$ cat config.mk
export PLATFORM = ihp-sg13g2
export DESIGN_NAME = sram_dp
export DESIGN_NICKNAME = d
export VERILOG_FILES = /design/src/rtl/sram_pkg.sv /design/src/rtl/sram_clear_ctrl.sv /design/src/rtl/sram_dp.sv
export SDC_FILE = /design/constraint.sdc
export NUM_CORES = 1
export LEC_CHECK = 0
export ABC_AREA = 1
export BUFFER_PORTS_ARGS = -buffer_cell sg13g2_buf_4
export CAP_MARGIN = 20
export CORE_MARGIN = 22
export CORE_UTILIZATION = 25
export CTS_BUF_LIST = sg13g2_buf_8 sg13g2_buf_16
export DETAILED_ROUTE_END_ITERATION = 10
export HOLD_SLACK_MARGIN = 0.02
export PLACE_DENSITY = 0.49
export SYNTH_ARGS = -nofsm -noshare
export SYNTH_HDL_FRONTEND = slang
export SYNTH_SLANG_ARGS = --single-unit
$ cat constraint.sdc
create_clock -name i_clk -period 2.5 [get_ports i_clk]
set_input_delay 0.5 -clock i_clk [delete_from_list [all_inputs] [get_ports i_clk]]
set_output_delay 0.5 -clock i_clk [all_outputs]
set_load 0.02 [all_outputs]
$ cat src/rtl/sram_pkg.sv
// sram_pkg: shared state type and BDD node layout for the dual-port node store.
package sram_pkg;
    typedef enum logic {ST_CLEAR, ST_READY} sram_state_t;
    localparam int NODE_F0_W = 8;
    localparam int NODE_F1_W = 8;
    localparam int NODE_F2_W = 8;
    localparam int NODE_ID_W = 10;
    typedef struct packed {
        logic [NODE_F0_W-1:0] f0;
        logic [NODE_F1_W-1:0] f1;
        logic [NODE_F2_W-1:0] f2;
        logic [NODE_ID_W-1:0] id;
    } bdd_node_t;
    localparam int NODE_W = $bits(bdd_node_t);
endpackage

$ cat src/rtl/sram_clear_ctrl.sv
// sram_clear_ctrl: clear/ready FSM that sweeps zeros over every word after reset or on request.
module sram_clear_ctrl import sram_pkg::*; #(
    parameter int ADDR_WIDTH = 5,
    parameter int DEPTH      = 32
) (
    input  logic                  clk,
    input  logic                  rst_n,
    input  logic                  clear,
    output logic                  clr_we,
    output logic [ADDR_WIDTH-1:0] clr_addr,
    output logic                  ready
);
    localparam logic [ADDR_WIDTH-1:0] LAST = ADDR_WIDTH'(DEPTH - 1);
    sram_state_t           state;
    logic [ADDR_WIDTH-1:0] cnt;
    always_ff @(posedge clk or negedge rst_n) begin
        if (!rst_n) begin
            state <= ST_CLEAR;
            cnt   <= '0;
        end else if (state == ST_CLEAR) begin
            state <= (cnt == LAST) ? ST_READY : ST_CLEAR;
            cnt   <= (cnt == LAST) ? '0 : cnt + 1'b1;
        end else if (clear) begin
            state <= ST_CLEAR;
            cnt   <= '0;
        end
    end
    assign clr_we   = state == ST_CLEAR;
    assign clr_addr = cnt;
    assign ready    = state == ST_READY;
endmodule

$ cat src/rtl/sram_dp.sv
// sram_dp: simple-dual-port SRAM with registered read, clear sweep and range checks.
// Define SRAM_BYPASS_EN to forward same-cycle write data to a colliding read.
module sram_dp import sram_pkg::*; #(
    parameter int ADDR_WIDTH = 5,
    parameter int DATA_WIDTH = NODE_W,
    parameter int DEPTH      = 32
) (
    input  logic                  i_clk,
    input  logic                  i_rst_n,
    input  logic                  i_wr_en,
    input  logic [ADDR_WIDTH-1:0] i_wr_addr,
    input  logic [DATA_WIDTH-1:0] i_wr_data,
    input  logic                  i_rd_en,
    input  logic [ADDR_WIDTH-1:0] i_rd_addr,
    input  logic                  i_clear,
    output logic [DATA_WIDTH-1:0] o_rd_data,
    output logic                  o_rd_valid,
    output logic                  o_ready,
    output logic                  o_addr_err
);
    localparam logic [ADDR_WIDTH:0] LIM = (ADDR_WIDTH + 1)'(DEPTH);
    logic [DATA_WIDTH-1:0] mem [DEPTH];
    logic                  clr_we, acc, wr_in, rd_in, wr_ok, rd_ok;
    logic [ADDR_WIDTH-1:0] clr_addr;
    logic [DATA_WIDTH-1:0] rd_word;
    sram_clear_ctrl #(.ADDR_WIDTH(ADDR_WIDTH), .DEPTH(DEPTH)) u_ctrl (
        .clk      (i_clk),
        .rst_n    (i_rst_n),
        .clear    (i_clear),
        .clr_we   (clr_we),
        .clr_addr (clr_addr),
        .ready    (o_ready)
    );
    // a clear request in READY swallows any port traffic of the same cycle
    assign acc   = o_ready & ~i_clear;
    assign wr_in = {1'b0, i_wr_addr} < LIM;
    assign rd_in = {1'b0, i_rd_addr} < LIM;
    assign wr_ok = acc & i_wr_en & wr_in;
    assign rd_ok = acc & i_rd_en;
`ifdef SRAM_BYPASS_EN
    assign rd_word = (wr_ok && i_wr_addr == i_rd_addr) ? i_wr_data : mem[i_rd_addr];
`else
    assign rd_word = mem[i_rd_addr];
`endif
    always_ff @(posedge i_clk) begin
        if (clr_we || wr_ok)
            mem[clr_we ? clr_addr : i_wr_addr] <= clr_we ? '0 : i_wr_data;
    end
    always_ff @(posedge i_clk or negedge i_rst_n) begin
        if (!i_rst_n) begin
            o_rd_data  <= '0;
            o_rd_valid <= 1'b0;
            o_addr_err <= 1'b0;
        end else begin
            o_rd_valid <= rd_ok;
            o_addr_err <= (acc & i_wr_en & ~wr_in) | (rd_ok & ~rd_in);
            if (rd_ok)
                o_rd_data <= rd_in ? rd_word : '0;
        end
    end
endmodule

==> implementation parameters, run 1 <==
Parameter                              Value

Run status
  Outcome ... complete, but fails checks
  Failing checks ... max-fanout violations

Timing
  Pin slew with the least headroom to its limit ... 0.579 ns
  Final Hold Viols ... 0
  Aggregate negative setup slack ... 0 ns
  Total setup violations reported at the end of the flow ... 0
  Number of pins with negative max-slew slack in the final report ... 0
  Shortest period the worst path allows ... 2.24 ns
  Relative slew margins ... 76.9%
  Setup skew after layout ... 0.0108 ns
  Period Utilization, post-route ... 89.5%
  Pins over their fanout limit ... 2
  FMAX ... 447 MHz
  Unrepaired setup endpoints after global routing ... false
  Worst-case setup margin in the final layout ... 0.261 ns

Route
  Antenna viol nets, final ... 0
  Post-detailed-route via-to-cell ratio ... 5.82
  Count of routing violations after the opening detailed-route iteration ... 2336
  DR WL/cell ... 33.6 um
  # DRC ... 0
  Total wire length after detailed routing ... 277 mm
  Routed via count ... 47972
  Number of detailed-routing iterations run before antenna repair ... 5

Die
  Die outline width ... 689 um
  Standard-cell row count ... 170
  Die area ... 0.474 sq mm
  Die Height ... 689 um
  Effective utilization at floorplan ... 25.1%
  Count of inserted tapcells ... 0
  Core ar. ... 0.414 sq mm
  Top-level I/O count ... 86

Clock network
  Root Driver ... sg13g2_buf_16
  Number of buffers inserted by hold repair at cts ... 0
  Clock latency on the worst-skew pair ... 0.44 ns
  Largest buffer count on any clock path ... 4
  Number of setup buffers added after CTS ... 0
  CTS tree ... built
  Clock transition at the register clock pins on the worst setup and hold paths after CTS ... 0.02 ns
  Number of sinks handled by clock tree synthesis ... 1129
  CTS Buf Count ... 191
  Gates resized, CTS repair ... 0
  H-tree levels ... 5

Power
  Cell area power density ... 497 mW/mm^2
  Leakage power ... 18800 nW
  Peak supply drop ... 11200 uV

GRT
  Number of antenna violations at the first check in global routing ... 9
  Total grt overflow ... 0
  Most congested layer reported by global routing ... Metal2
  Global-route wire length before repair ... 393 mm
  Metal2 Track Usage GR ... 17.3%
  Via count of the first global-routing pass ... 48270
  Overall global routing resource usage ... 7.33%
  Metal4 Use GR ... 0.119%
  Largest net degree at the start of global routing ... 17
  Metal3 usage ... 12.4%

Critical path
  CP Data Required Time ... 2.80 ns
  Nature of the critical path endpoint ... flop
  Data arrival at the endpoint of the critical path ... 2.54 ns
  Type of the worst setup path ... reg -> reg
  Type of element launching the critical path ... flop
  Critical Path Fanout Max ... 8

Finish
  Number of fillers in the final layout ... 27788
  Post-layout net count ... 8273
  Multi-input logic area ... 0.0385 sq mm
  Share of cells above drive strength 1 ... 6.86%
  Relative area change from synthesis to final layout ... 16.8%
  Register area ... 0.0553 sq mm

Placed design
  HPWL after detailed placement ... 212 mm
  Number of buffer cells added on primary ports ... 84
  RD Place Congestion ... 0.458
  Setup slack after placement ... 0.00559 ns

Worst hold path
  Hold/Removal Path Class ... reg -> reg

Yosys
  Cell variety after synth ... 23
  Yosys warnings ... 1
  Mean instance size in the synthesized netlist ... 15.9 sq um
  Flops & latches, synth ... 1129
  Syn Std Cell Area ... 0.104 sq mm
  Number of instances in the synthesized netlist ... 6522
  Part of the Yosys area used for sequential elements ... 53.2%

Flow run
  Number of maximum-capacitance constraint violations ... 0
-- cells in the mapped netlist (all sizes together) --
cell	number	area (sq um)
a21oi	82	744
buf	653	9410
dfrbpq	1129	55300
inv	124	697
nand2	1948	14200
nand2b	411	3730
nand3	722	6550
nand3b	116	1470
nand4	1	10.9
nor2	210	1550
nor3	6	54.4
o21ai	1118	10100
tiehi	1	7.26
tielo	1	7.26
-- metal layers --
metal	wire [um]	vias up
Metal4	7170	26
Metal3	126000	851
Metal2	143000	22555
Metal5	130	-
Metal1	-	24540
-- final timing paths --
kind | from | end | slack, ns | cells past startpoint
worst max-delay path | u_ctrl.ready | mem[23][13] | 0.26 | 11
worst min-delay path | mem[15][14] | mem[15][14] | 0.28 | 2
worst max register to register | u_ctrl.ready | mem[23][13] | 0.26 | 11
worst min register to register | mem[15][14] | mem[15][14] | 0.28 | 2
max in group asynchronous | i_rst_n | o_rd_data[26] | 1.61 | 3
min in group asynchronous | i_rst_n | o_rd_data[30] | 0.56 | 2
-- state kept, by name, indices dropped and copies added, names as in the netlist --
signal           count
u_ctrl.ready         1
o_rd_data           34
mem               1088
o_rd_valid           1
u_ctrl.clr_addr      5
-- logic make-up (layout without fill, tap and decap cells) --
logic type / Yosys count / in the layout / share of synthesized area, %
compound gates: 1200 / 1200 / 10.5
flops: 1129 / 1129 / 53.2
simple gates: 3414 / 3414 / 26.6
other cells: 2 / 1091 / 0.0140
buf+inv: 777 / 1406 / 9.73
-- cell usage in the layout, fill, tap and decap left out, types with 82 or more instances in the layout --
master,synthesis,layout
sg13g2_buf_4,214,142
sg13g2_nand3_1,722,722
sg13g2_tiehi,1,1088
sg13g2_buf_1,193,754
sg13g2_nor2_1,202,202
sg13g2_buf_16,52,207
sg13g2_nand2b_1,410,410
sg13g2_a21oi_1,82,82
sg13g2_inv_1,118,119
sg13g2_nand3b_1,116,116
sg13g2_o21ai_1,1118,1118
sg13g2_buf_2,140,149
sg13g2_dfrbpq_1,1129,1129
sg13g2_nand2_1,1925,1925
-- critical path, stage by stage (launching register included) --
cell and delay, ns:
sg13g2_dfrbpq_1 0.31, sg13g2_buf_1 0.23, sg13g2_o21ai_1 0.24, sg13g2_nand2b_1 0.11, sg13g2_nor2_1 0.05, sg13g2_buf_1 0.17
sg13g2_nand2_1 0.07, sg13g2_buf_4 0.17, sg13g2_buf_1 0.37, sg13g2_buf_1 0.26, sg13g2_nand2_1 0.08, sg13g2_o21ai_1 0.04
-- power breakdown --
part           switching, W  internal (W)  total, W
Sequential          0.00161        0.0307    0.0323
Clock               0.00606        0.0120    0.0181
Combinational       0.00653       0.00350    0.0100
-- final cells by class --
class                   count  share of cell area (%)
clock buffers             206                    7.70
repair buffers           1075                    7.92
multi-input cells        4614                    31.7
inverters                 124                   0.574
flip-flops and latches   1129                    45.6
tie cells                1089                    6.51
clock inverters             1                 0.00448
diodes                      2                 0.00897
-- per-stage QoR --
step	instances	instance area [sq um]	power, W	hold WS, ns	util, %
final	8240	121000	0.0604	0.284	29.3
after global routing	8240	121000	0.0628	0.223	29.3
after CTS	8238	121000	0.0606	0.213	29.3
after detailed placement	8031	112000	0.0426	0.279	27.1
after global placement	8031	112000	0.0424	0.275	27.1
after floorplan	7609	112000	0.0394	0.264	-
Power figures use the tool's default switching activity.
==> run 2: changes to the inputs <==
--- a/config.mk
+++ b/config.mk
@@ -13,7 +13,6 @@
 export CTS_BUF_LIST = sg13g2_buf_8 sg13g2_buf_16
 export DETAILED_ROUTE_END_ITERATION = 10
 export HOLD_SLACK_MARGIN = 0.02
-export PLACE_DENSITY = 0.49
 export SYNTH_ARGS = -nofsm -noshare
 export SYNTH_HDL_FRONTEND = slang
 export SYNTH_SLANG_ARGS = --single-unit
==> run 2 against run 1 <==
  * The run still ends with max-fanout violations unresolved
  * Global-route usage is 0.82 points lower
  * Sequential share of layout area hardly changed
  * Design area hardly changed
  * Register-to-register slack hardly changed
  * Utilization hardly changed
  * Clock-buffer cell count stayed put
  * Combinational power hardly changed
  * Cell count hardly changed
  * Clock skew is 0.0069 ns higher
  * Clock power hardly changed
  * Critical path type unchanged
  * Largest power group unchanged
  * Highest routed layer unchanged
==> implementation parameters, run 2 (synthesis results as in run 1) <==
Parameter                              Value

Critical path
  Type of element launching the critical path ... flop
  Delay-heaviest family, CP ... simple AND/OR/NAND/NOR gates
  Critical Path Fanout Max ... 8
  Type of the worst setup path ... reg -> reg
  CP Data Required Time ... 2.79 ns
  Slowest cell on crit path ... sg13g2_o21ai_1
  Stage delay of the slowest cell on the critical path ... 0.35 ns
  Data arrival at the endpoint of the critical path ... 2.52 ns
  Critical path depth ... 8
  Nature of the critical path endpoint ... flop
  Worst reg2reg path depth ... 8
  Crit-path cells ... inv_8, o21ai_1, nand2_2, nor2_1, nand2_2, buf_1, buf_2, o21ai_1
  Buffer and inverter count on the worst path ... 3

Power
  Post-layout power ... 0.0599 W
  Switching power of the nets ... 0.0137 W
  Combinational Power Share ... 16.3%
  Clock network fraction of design power ... 29.9%
  Cell area power density ... 494 mW/mm^2
  Fraction of power consumed by sequential logic ... 53.8%
  Int Pwr ... 0.0461 W
  Peak supply drop ... 15200 uV
  Switching part of the total ... 22.9%
  Leakage power ... 18900 nW

Clock network
  Root Driver ... sg13g2_buf_16
  Clock latency on the worst-skew pair ... 0.43 ns
  Gates resized, CTS repair ... 0
  Clock transition at the register clock pins on the worst setup and hold paths after CTS ... 0.02 ns
  Number of sinks handled by clock tree synthesis ... 1129
  H-tree levels ... 5
  Number of setup buffers added after CTS ... 0
  CTS Buf Count ... 191
  Number of buffers inserted by hold repair at cts ... 0
  Largest buffer count on any clock path ... 4
  CTS tree ... built

GRT
  Total grt overflow ... 0
  Global-route wire length before repair ... 358 mm
  Number of antenna violations at the first check in global routing ... 3
  Largest net degree at the start of global routing ... 17
  Overall global routing resource usage ... 6.52%
  Via count of the first global-routing pass ... 46815

Worst hold path
  Hold depth ... 2
  Hold/Removal Path Class ... reg -> reg

Run status
  Failing checks ... max-fanout violations
  Outcome ... complete, but fails checks

Finish
  Relative area change from synthesis to final layout ... 16.7%
  Most common cell after layout, fill and taps aside ... sg13g2_nand2_1
  Number of fillers in the final layout ... 27594
  Number of diodes ... 0
  Commonest cells after routing, fill and taps aside ... 1925 x sg13g2_nand2_1, 1129 x sg13g2_dfrbpq_1, 1118 x sg13g2_o21ai_1
  Max reg flops ... 1088
  Non-filler instance count after layout ... 8237
  Share of cells above drive strength 1 ... 6.80%
  Register bank with the most flops ... mem
  Post-layout net count ... 8272

Route
  Total wire length after detailed routing ... 247 mm
  Post-detailed-route via-to-cell ratio ... 5.74
  DR WL/cell ... 29.9 um
  Number of detailed-routing iterations run before antenna repair ... 5
  Routed via count ... 47272
  # DRC ... 0
  Count of routing violations after the opening detailed-route iteration ... 2683
  Antenna viol nets, final ... 0

Timing
  FMAX ... 448 MHz
  Setup skew after layout ... 0.0178 ns
  Pin slew with the least headroom to its limit ... 0.528 ns
  Pins over their fanout limit ... 1
  Total setup violations reported at the end of the flow ... 0
  Aggregate negative setup slack ... 0 ns
  Relative slew margins ... 79.0%
  Shortest period the worst path allows ... 2.23 ns
  Number of pins with negative max-slew slack in the final report ... 0
  Period Utilization, post-route ... 89.3%
  Final Hold Viols ... 0
  Unrepaired setup endpoints after global routing ... false

Die
  Top-level I/O count ... 86
  Core ar. ... 0.414 sq mm
  Count of inserted tapcells ... 0
  Standard-cell row count ... 170
  Die area ... 0.474 sq mm
  Die Height ... 689 um
  Die outline width ... 689 um
  Effective utilization at floorplan ... 25.1%

Placed design
  RD Place Congestion ... 0.471
  HPWL after detailed placement ... 188 mm
  Number of buffer cells added on primary ports ... 84
  Placed Cells incl. Taps ... 8030

Flow run
  Number of maximum-capacitance constraint violations ... 0
-- run 2: changes by cell type in the layout (fill, tap and decap cells not counted), sizes merged --
cell / previous run / this run
buf: 1281 / 1280
antennanp: 2 / 0
-- run 2: path summary, 6_finish.rpt --
check                                 to    startpoint  slack [ns]
min in group asynchronous  o_rd_data[14]       i_rst_n        0.37
setup / recovery             mem[14][31]  u_ctrl.ready        0.27
setup reg to reg             mem[14][31]  u_ctrl.ready        0.27
hold / removal                mem[31][0]    mem[31][0]        0.28
hold reg to reg               mem[31][0]    mem[31][0]        0.28
max in group asynchronous  o_rd_data[22]       i_rst_n        1.53
-- run 2: worst reg2reg max path, stage delays in order, from the launching register on --
cell             delay, ns
sg13g2_dfrbpq_1       0.31
sg13g2_inv_8          0.06
sg13g2_o21ai_1        0.35
sg13g2_nand2_2        0.11
sg13g2_nor2_1         0.32
sg13g2_nand2_2        0.35
sg13g2_buf_1          0.29
sg13g2_buf_2          0.20
sg13g2_o21ai_1        0.10
-- run 2: cell type report --
| type | instances | area (sq um) | share of cell area [%] |
|---|---|---|---|
| Inverter | 124 | 697 | 0.575 |
| Clock buffer | 206 | 9340 | 7.71 |
| Clock inverter | 1 | 5.44 | 0.00449 |
| Sequential cell | 1129 | 55300 | 45.6 |
| Timing Repair Buffer | 1074 | 9510 | 7.84 |
| Multi-Input combinational cell | 4614 | 38500 | 31.7 |
| Tie cell | 1089 | 7900 | 6.52 |
-- run 2: power by group through the flow --
stage / Sequential [W] / Combinational, W / Clock [W]
final: 0.0323 / 0.00974 / 0.0179
after global routing: 0.0326 / 0.0109 / 0.0186
after CTS: 0.0323 / 0.00971 / 0.0180
after detailed placement: 0.0325 / 0.00965 / 0
after global placement: 0.0324 / 0.00948 / 0
after floorplan: 0.0319 / 0.00748 / 0
-- run 2: per-layer routing --
layer   track usage (%)  wire, um  vias to the layer above
Metal1                -         -                    24533
Metal2             14.8    121000                    21724
Metal3             11.5    118000                      999
Metal4           0.0552      7840                       16
Metal5           0.0155       345                        -
-- run 2: per-stage QoR --
| stage | worst slack, ns | cell area, sq um | hold WS (ns) | util (%) |
|---|---|---|---|---|
| after floorplan | 1.05 | 112000 | 0.264 | - |
| after CTS | 0.275 | 121000 | 0.176 | 29.3 |
| after global routing | 0.0725 | 121000 | 0.176 | 29.3 |
| final | 0.267 | 121000 | 0.283 | 29.3 |
| after detailed placement | 0.0642 | 112000 | 0.279 | 27.0 |
| after global placement | 0.106 | 112000 | 0.275 | 27.0 |
==> run 3: changes to the inputs <==
--- a/config.mk
+++ b/config.mk
@@ -7,12 +7,12 @@
 export LEC_CHECK = 0
 export ABC_AREA = 1
 export BUFFER_PORTS_ARGS = -buffer_cell sg13g2_buf_4
-export CAP_MARGIN = 20
-export CORE_MARGIN = 22
+export CORE_MARGIN = 20
 export CORE_UTILIZATION = 25
 export CTS_BUF_LIST = sg13g2_buf_8 sg13g2_buf_16
 export DETAILED_ROUTE_END_ITERATION = 10
 export HOLD_SLACK_MARGIN = 0.02
+export RECOVER_POWER = 100
 export SYNTH_ARGS = -nofsm -noshare
 export SYNTH_HDL_FRONTEND = slang
 export SYNTH_SLANG_ARGS = --single-unit
==> run 3 against run 2 <==
  * The flow still finishes with violations (max-fanout violations)
  * Routed wire length up 4.0%
  * Critical endpoint is now mem[24][32]
  * Largest cell class unchanged
  * Via count rose by 3.4%
  * Design area decreased by 0.42%
  * Die area shrank 1.2%
  * Combinational power is 0.9% higher
  * Largest power group unchanged
  * Clock skew decreased by 0.0039 ns
==> implementation parameters, run 3 (synthesis results as in run 1) <==
Parameter                              Value

Critical path
  Worst reg2reg path depth ... 11
  CP Data Required Time ... 2.80 ns
  Slowest cell on crit path ... sg13g2_buf_1
  Delay-heaviest family, CP ... buffers and inverters
  Crit Reg-Reg Startpoint ... u_ctrl.ready
  Crit-path cells ... buf_1, buf_1, nor2_1, a21oi_2, inv_2, nor2_1, buf_1, nand2_2, buf_2, buf_1, o21ai_1
  Type of the worst setup path ... reg -> reg
  Data arrival at the endpoint of the critical path ... 2.70 ns
  Type of element launching the critical path ... flop
  Stage delay of the slowest cell on the critical path ... 0.30 ns
  Reg2Reg Setup Slack ... 0.09 ns
  Top cell by count, worst path ... sg13g2_buf_1
  Buffer and inverter count on the worst path ... 6
  Nature of the critical path endpoint ... flop
  Critical Path Fanout Max ... 8
  Worst reg2reg endpoint ... mem[24][32]

Timing
  Period Utilization, post-route ... 96.2%
  Worst-case setup margin in the final layout ... 0.0947 ns
  Total setup violations reported at the end of the flow ... 0
  Aggregate negative setup slack ... 0 ns
  Pins over their fanout limit ... 1
  FMAX ... 416 MHz
  Final Hold Viols ... 0
  Setup skew after layout ... 0.0138 ns
  Shortest period the worst path allows ... 2.41 ns
  Pin slew with the least headroom to its limit ... 0.601 ns
  Number of pins with negative max-slew slack in the final report ... 0
  Relative slew margins ... 76.0%

Die
  Effective utilization at floorplan ... 25.3%
  Top-level I/O count ... 86
  Core ar. ... 0.412 sq mm
  Count of inserted tapcells ... 0
  Die area ... 0.469 sq mm
  Standard-cell row count ... 169
  Die Height ... 685 um
  Die outline width ... 685 um

Run status
  Outcome ... complete, but fails checks
  Failing checks ... max-fanout violations

Clock network
  Clock transition at the register clock pins on the worst setup and hold paths after CTS ... 0.02 ns
  Number of buffers inserted by hold repair at cts ... 0
  CTS tree ... built
  CTS Buf Count ... 191
  Number of sinks handled by clock tree synthesis ... 1129
  Clock latency on the worst-skew pair ... 0.43 ns
  H-tree levels ... 5
  Root Driver ... sg13g2_buf_16
  Largest buffer count on any clock path ... 4

Route
  Routed via count ... 48894
  # DRC ... 0
  DR WL/cell ... 31.1 um
  Antenna viol nets, final ... 0
  Count of routing violations after the opening detailed-route iteration ... 2933
  Number of detailed-routing iterations run before antenna repair ... 7
  Post-detailed-route via-to-cell ratio ... 5.93
  Total wire length after detailed routing ... 256 mm

Placed design
  Setup slack after placement ... -0.00194 ns
  Number of buffer cells added on primary ports ... 84
  RD Place Congestion ... 0.481
  Placed Cells incl. Taps ... 8020
  HPWL after detailed placement ... 196 mm

Finish
  Number of diodes ... 0
  Relative area change from synthesis to final layout ... 16.2%
  Non-filler instance count after layout ... 8239
  Register bank with the most flops ... mem
  Post-layout net count ... 8274
  Commonest cells after routing, fill and taps aside ... 1929 x sg13g2_nand2_1, 1129 x sg13g2_dfrbpq_1, 1118 x sg13g2_o21ai_1
  Max reg flops ... 1088
  Share of cells above drive strength 1 ... 5.95%
  Most common cell after layout, fill and taps aside ... sg13g2_nand2_1

GRT
  Via count of the first global-routing pass ... 47676
  Largest net degree at the start of global routing ... 17
  Global-route wire length before repair ... 372 mm
  Overall global routing resource usage ... 6.80%
  Number of antenna violations at the first check in global routing ... 3
  Total grt overflow ... 0

Worst hold path
  Worst min-delay path endpoint ... mem[27][14]
  Min-Delay Startpoint ... mem[27][14]
  Hold/Removal Path Class ... reg -> reg
  Hold depth ... 2

Power
  Switching part of the total ... 23.3%
  Int Pwr ... 0.0460 W
  Post-layout power ... 0.0600 W
  Fraction of power consumed by sequential logic ... 53.8%
  Cell area power density ... 497 mW/mm^2
  Leakage power ... 18700 nW
  Combinational Power Share ... 16.4%
  Clock network fraction of design power ... 29.8%
  Peak supply drop ... 43200 uV
  Switching power of the nets ... 0.0140 W

Flow run
  Number of maximum-capacitance constraint violations ... 0
==> run 3: changes by cell type in the layout (fill, tap and decap cells not counted) <==
cell / previous run / this run
sg13g2_a21oi_2: 0 / 1
sg13g2_a21oi_1: 82 / 81
sg13g2_nand2_1: 1925 / 1929
sg13g2_buf_4: 135 / 95
sg13g2_nand2_2: 23 / 19
sg13g2_buf_2: 153 / 139
sg13g2_nor2_2: 8 / 7
sg13g2_buf_1: 758 / 826
sg13g2_buf_8: 28 / 16
sg13g2_nor2_1: 202 / 203
==> run 3: routing by layer <==
| metal | GRT usage, % | routed length [um] |
|---|---|---|
| Metal5 | 0.00569 | 133 |
| Metal4 | 0.0891 | 10500 |
| Metal3 | 11.8 | 121000 |
| Metal2 | 15.6 | 125000 |
==> run 3: stage by stage <==
stage	area [sq um]	utilization, %	hold WS (ns)
floorplan	112000	-	0.264
global placement	112000	27.1	0.275
detailed placement	112000	27.1	0.279
CTS	121000	29.4	0.149
global route	121000	29.3	0.188
finish	121000	29.3	0.285
==> run 3: worst max path at each step <==
stage / startpoint / end / slack, ns / depth (start not counted)
after floorplan: i_rd_addr[2] / o_rd_data[30] / 1.05 / 12
after global placement: u_ctrl.ready / mem[8][26] / 0.02 / 11
after detailed placement: u_ctrl.ready / mem[25][18] / -0.002 / 11
after CTS: u_ctrl.ready / mem[8][24] / 0.02 / 11
after global routing: u_ctrl.ready / mem[24][32] / -0.02 / 11
final: u_ctrl.ready / mem[24][32] / 0.09 / 11
==> run 3: area by class of cell <==
| type | count | area (sq um) |
|---|---|---|
| multi-input cells | 4614 | 38500 |
| clock inverters | 1 | 5.44 |
| repair buffers | 1076 | 9010 |
| flip-flops and latches | 1129 | 55300 |
| clock buffers | 206 | 9340 |
| inverters | 124 | 697 |
| fillers | 27474 | 291000 |
| tie cells | 1089 | 7900 |
==> run 3: repair_timing <==
action                     in CTS  in global routing
gates resized for setup         1                  1
setup buffers                   0                 12
pin swaps                       0                  4
setup endpoints to repair       1                200
==> run 3: power groups by stage <==
stage | Sequential [W] | Clock [W] | Combinational (W)
2_1_floorplan | 0.0319 | 0 | 0.00748
3_3_place_gp | 0.0324 | 0 | 0.00968
3_5_place_dp | 0.0325 | 0 | 0.00986
4_1_cts | 0.0323 | 0.0179 | 0.00993
5_1_grt | 0.0326 | 0.0186 | 0.0110
6_report | 0.0323 | 0.0179 | 0.00983
==> run 3: worst register-to-register path: cells and delay by family, from the launching register on <==
family,cells,stage delay [ns]
flip-flops,1,0.21
AND/OR/NAND/NOR,3,0.46
AO/OA/AOI/OAI,2,0.32
buffers and inverters,6,1.28
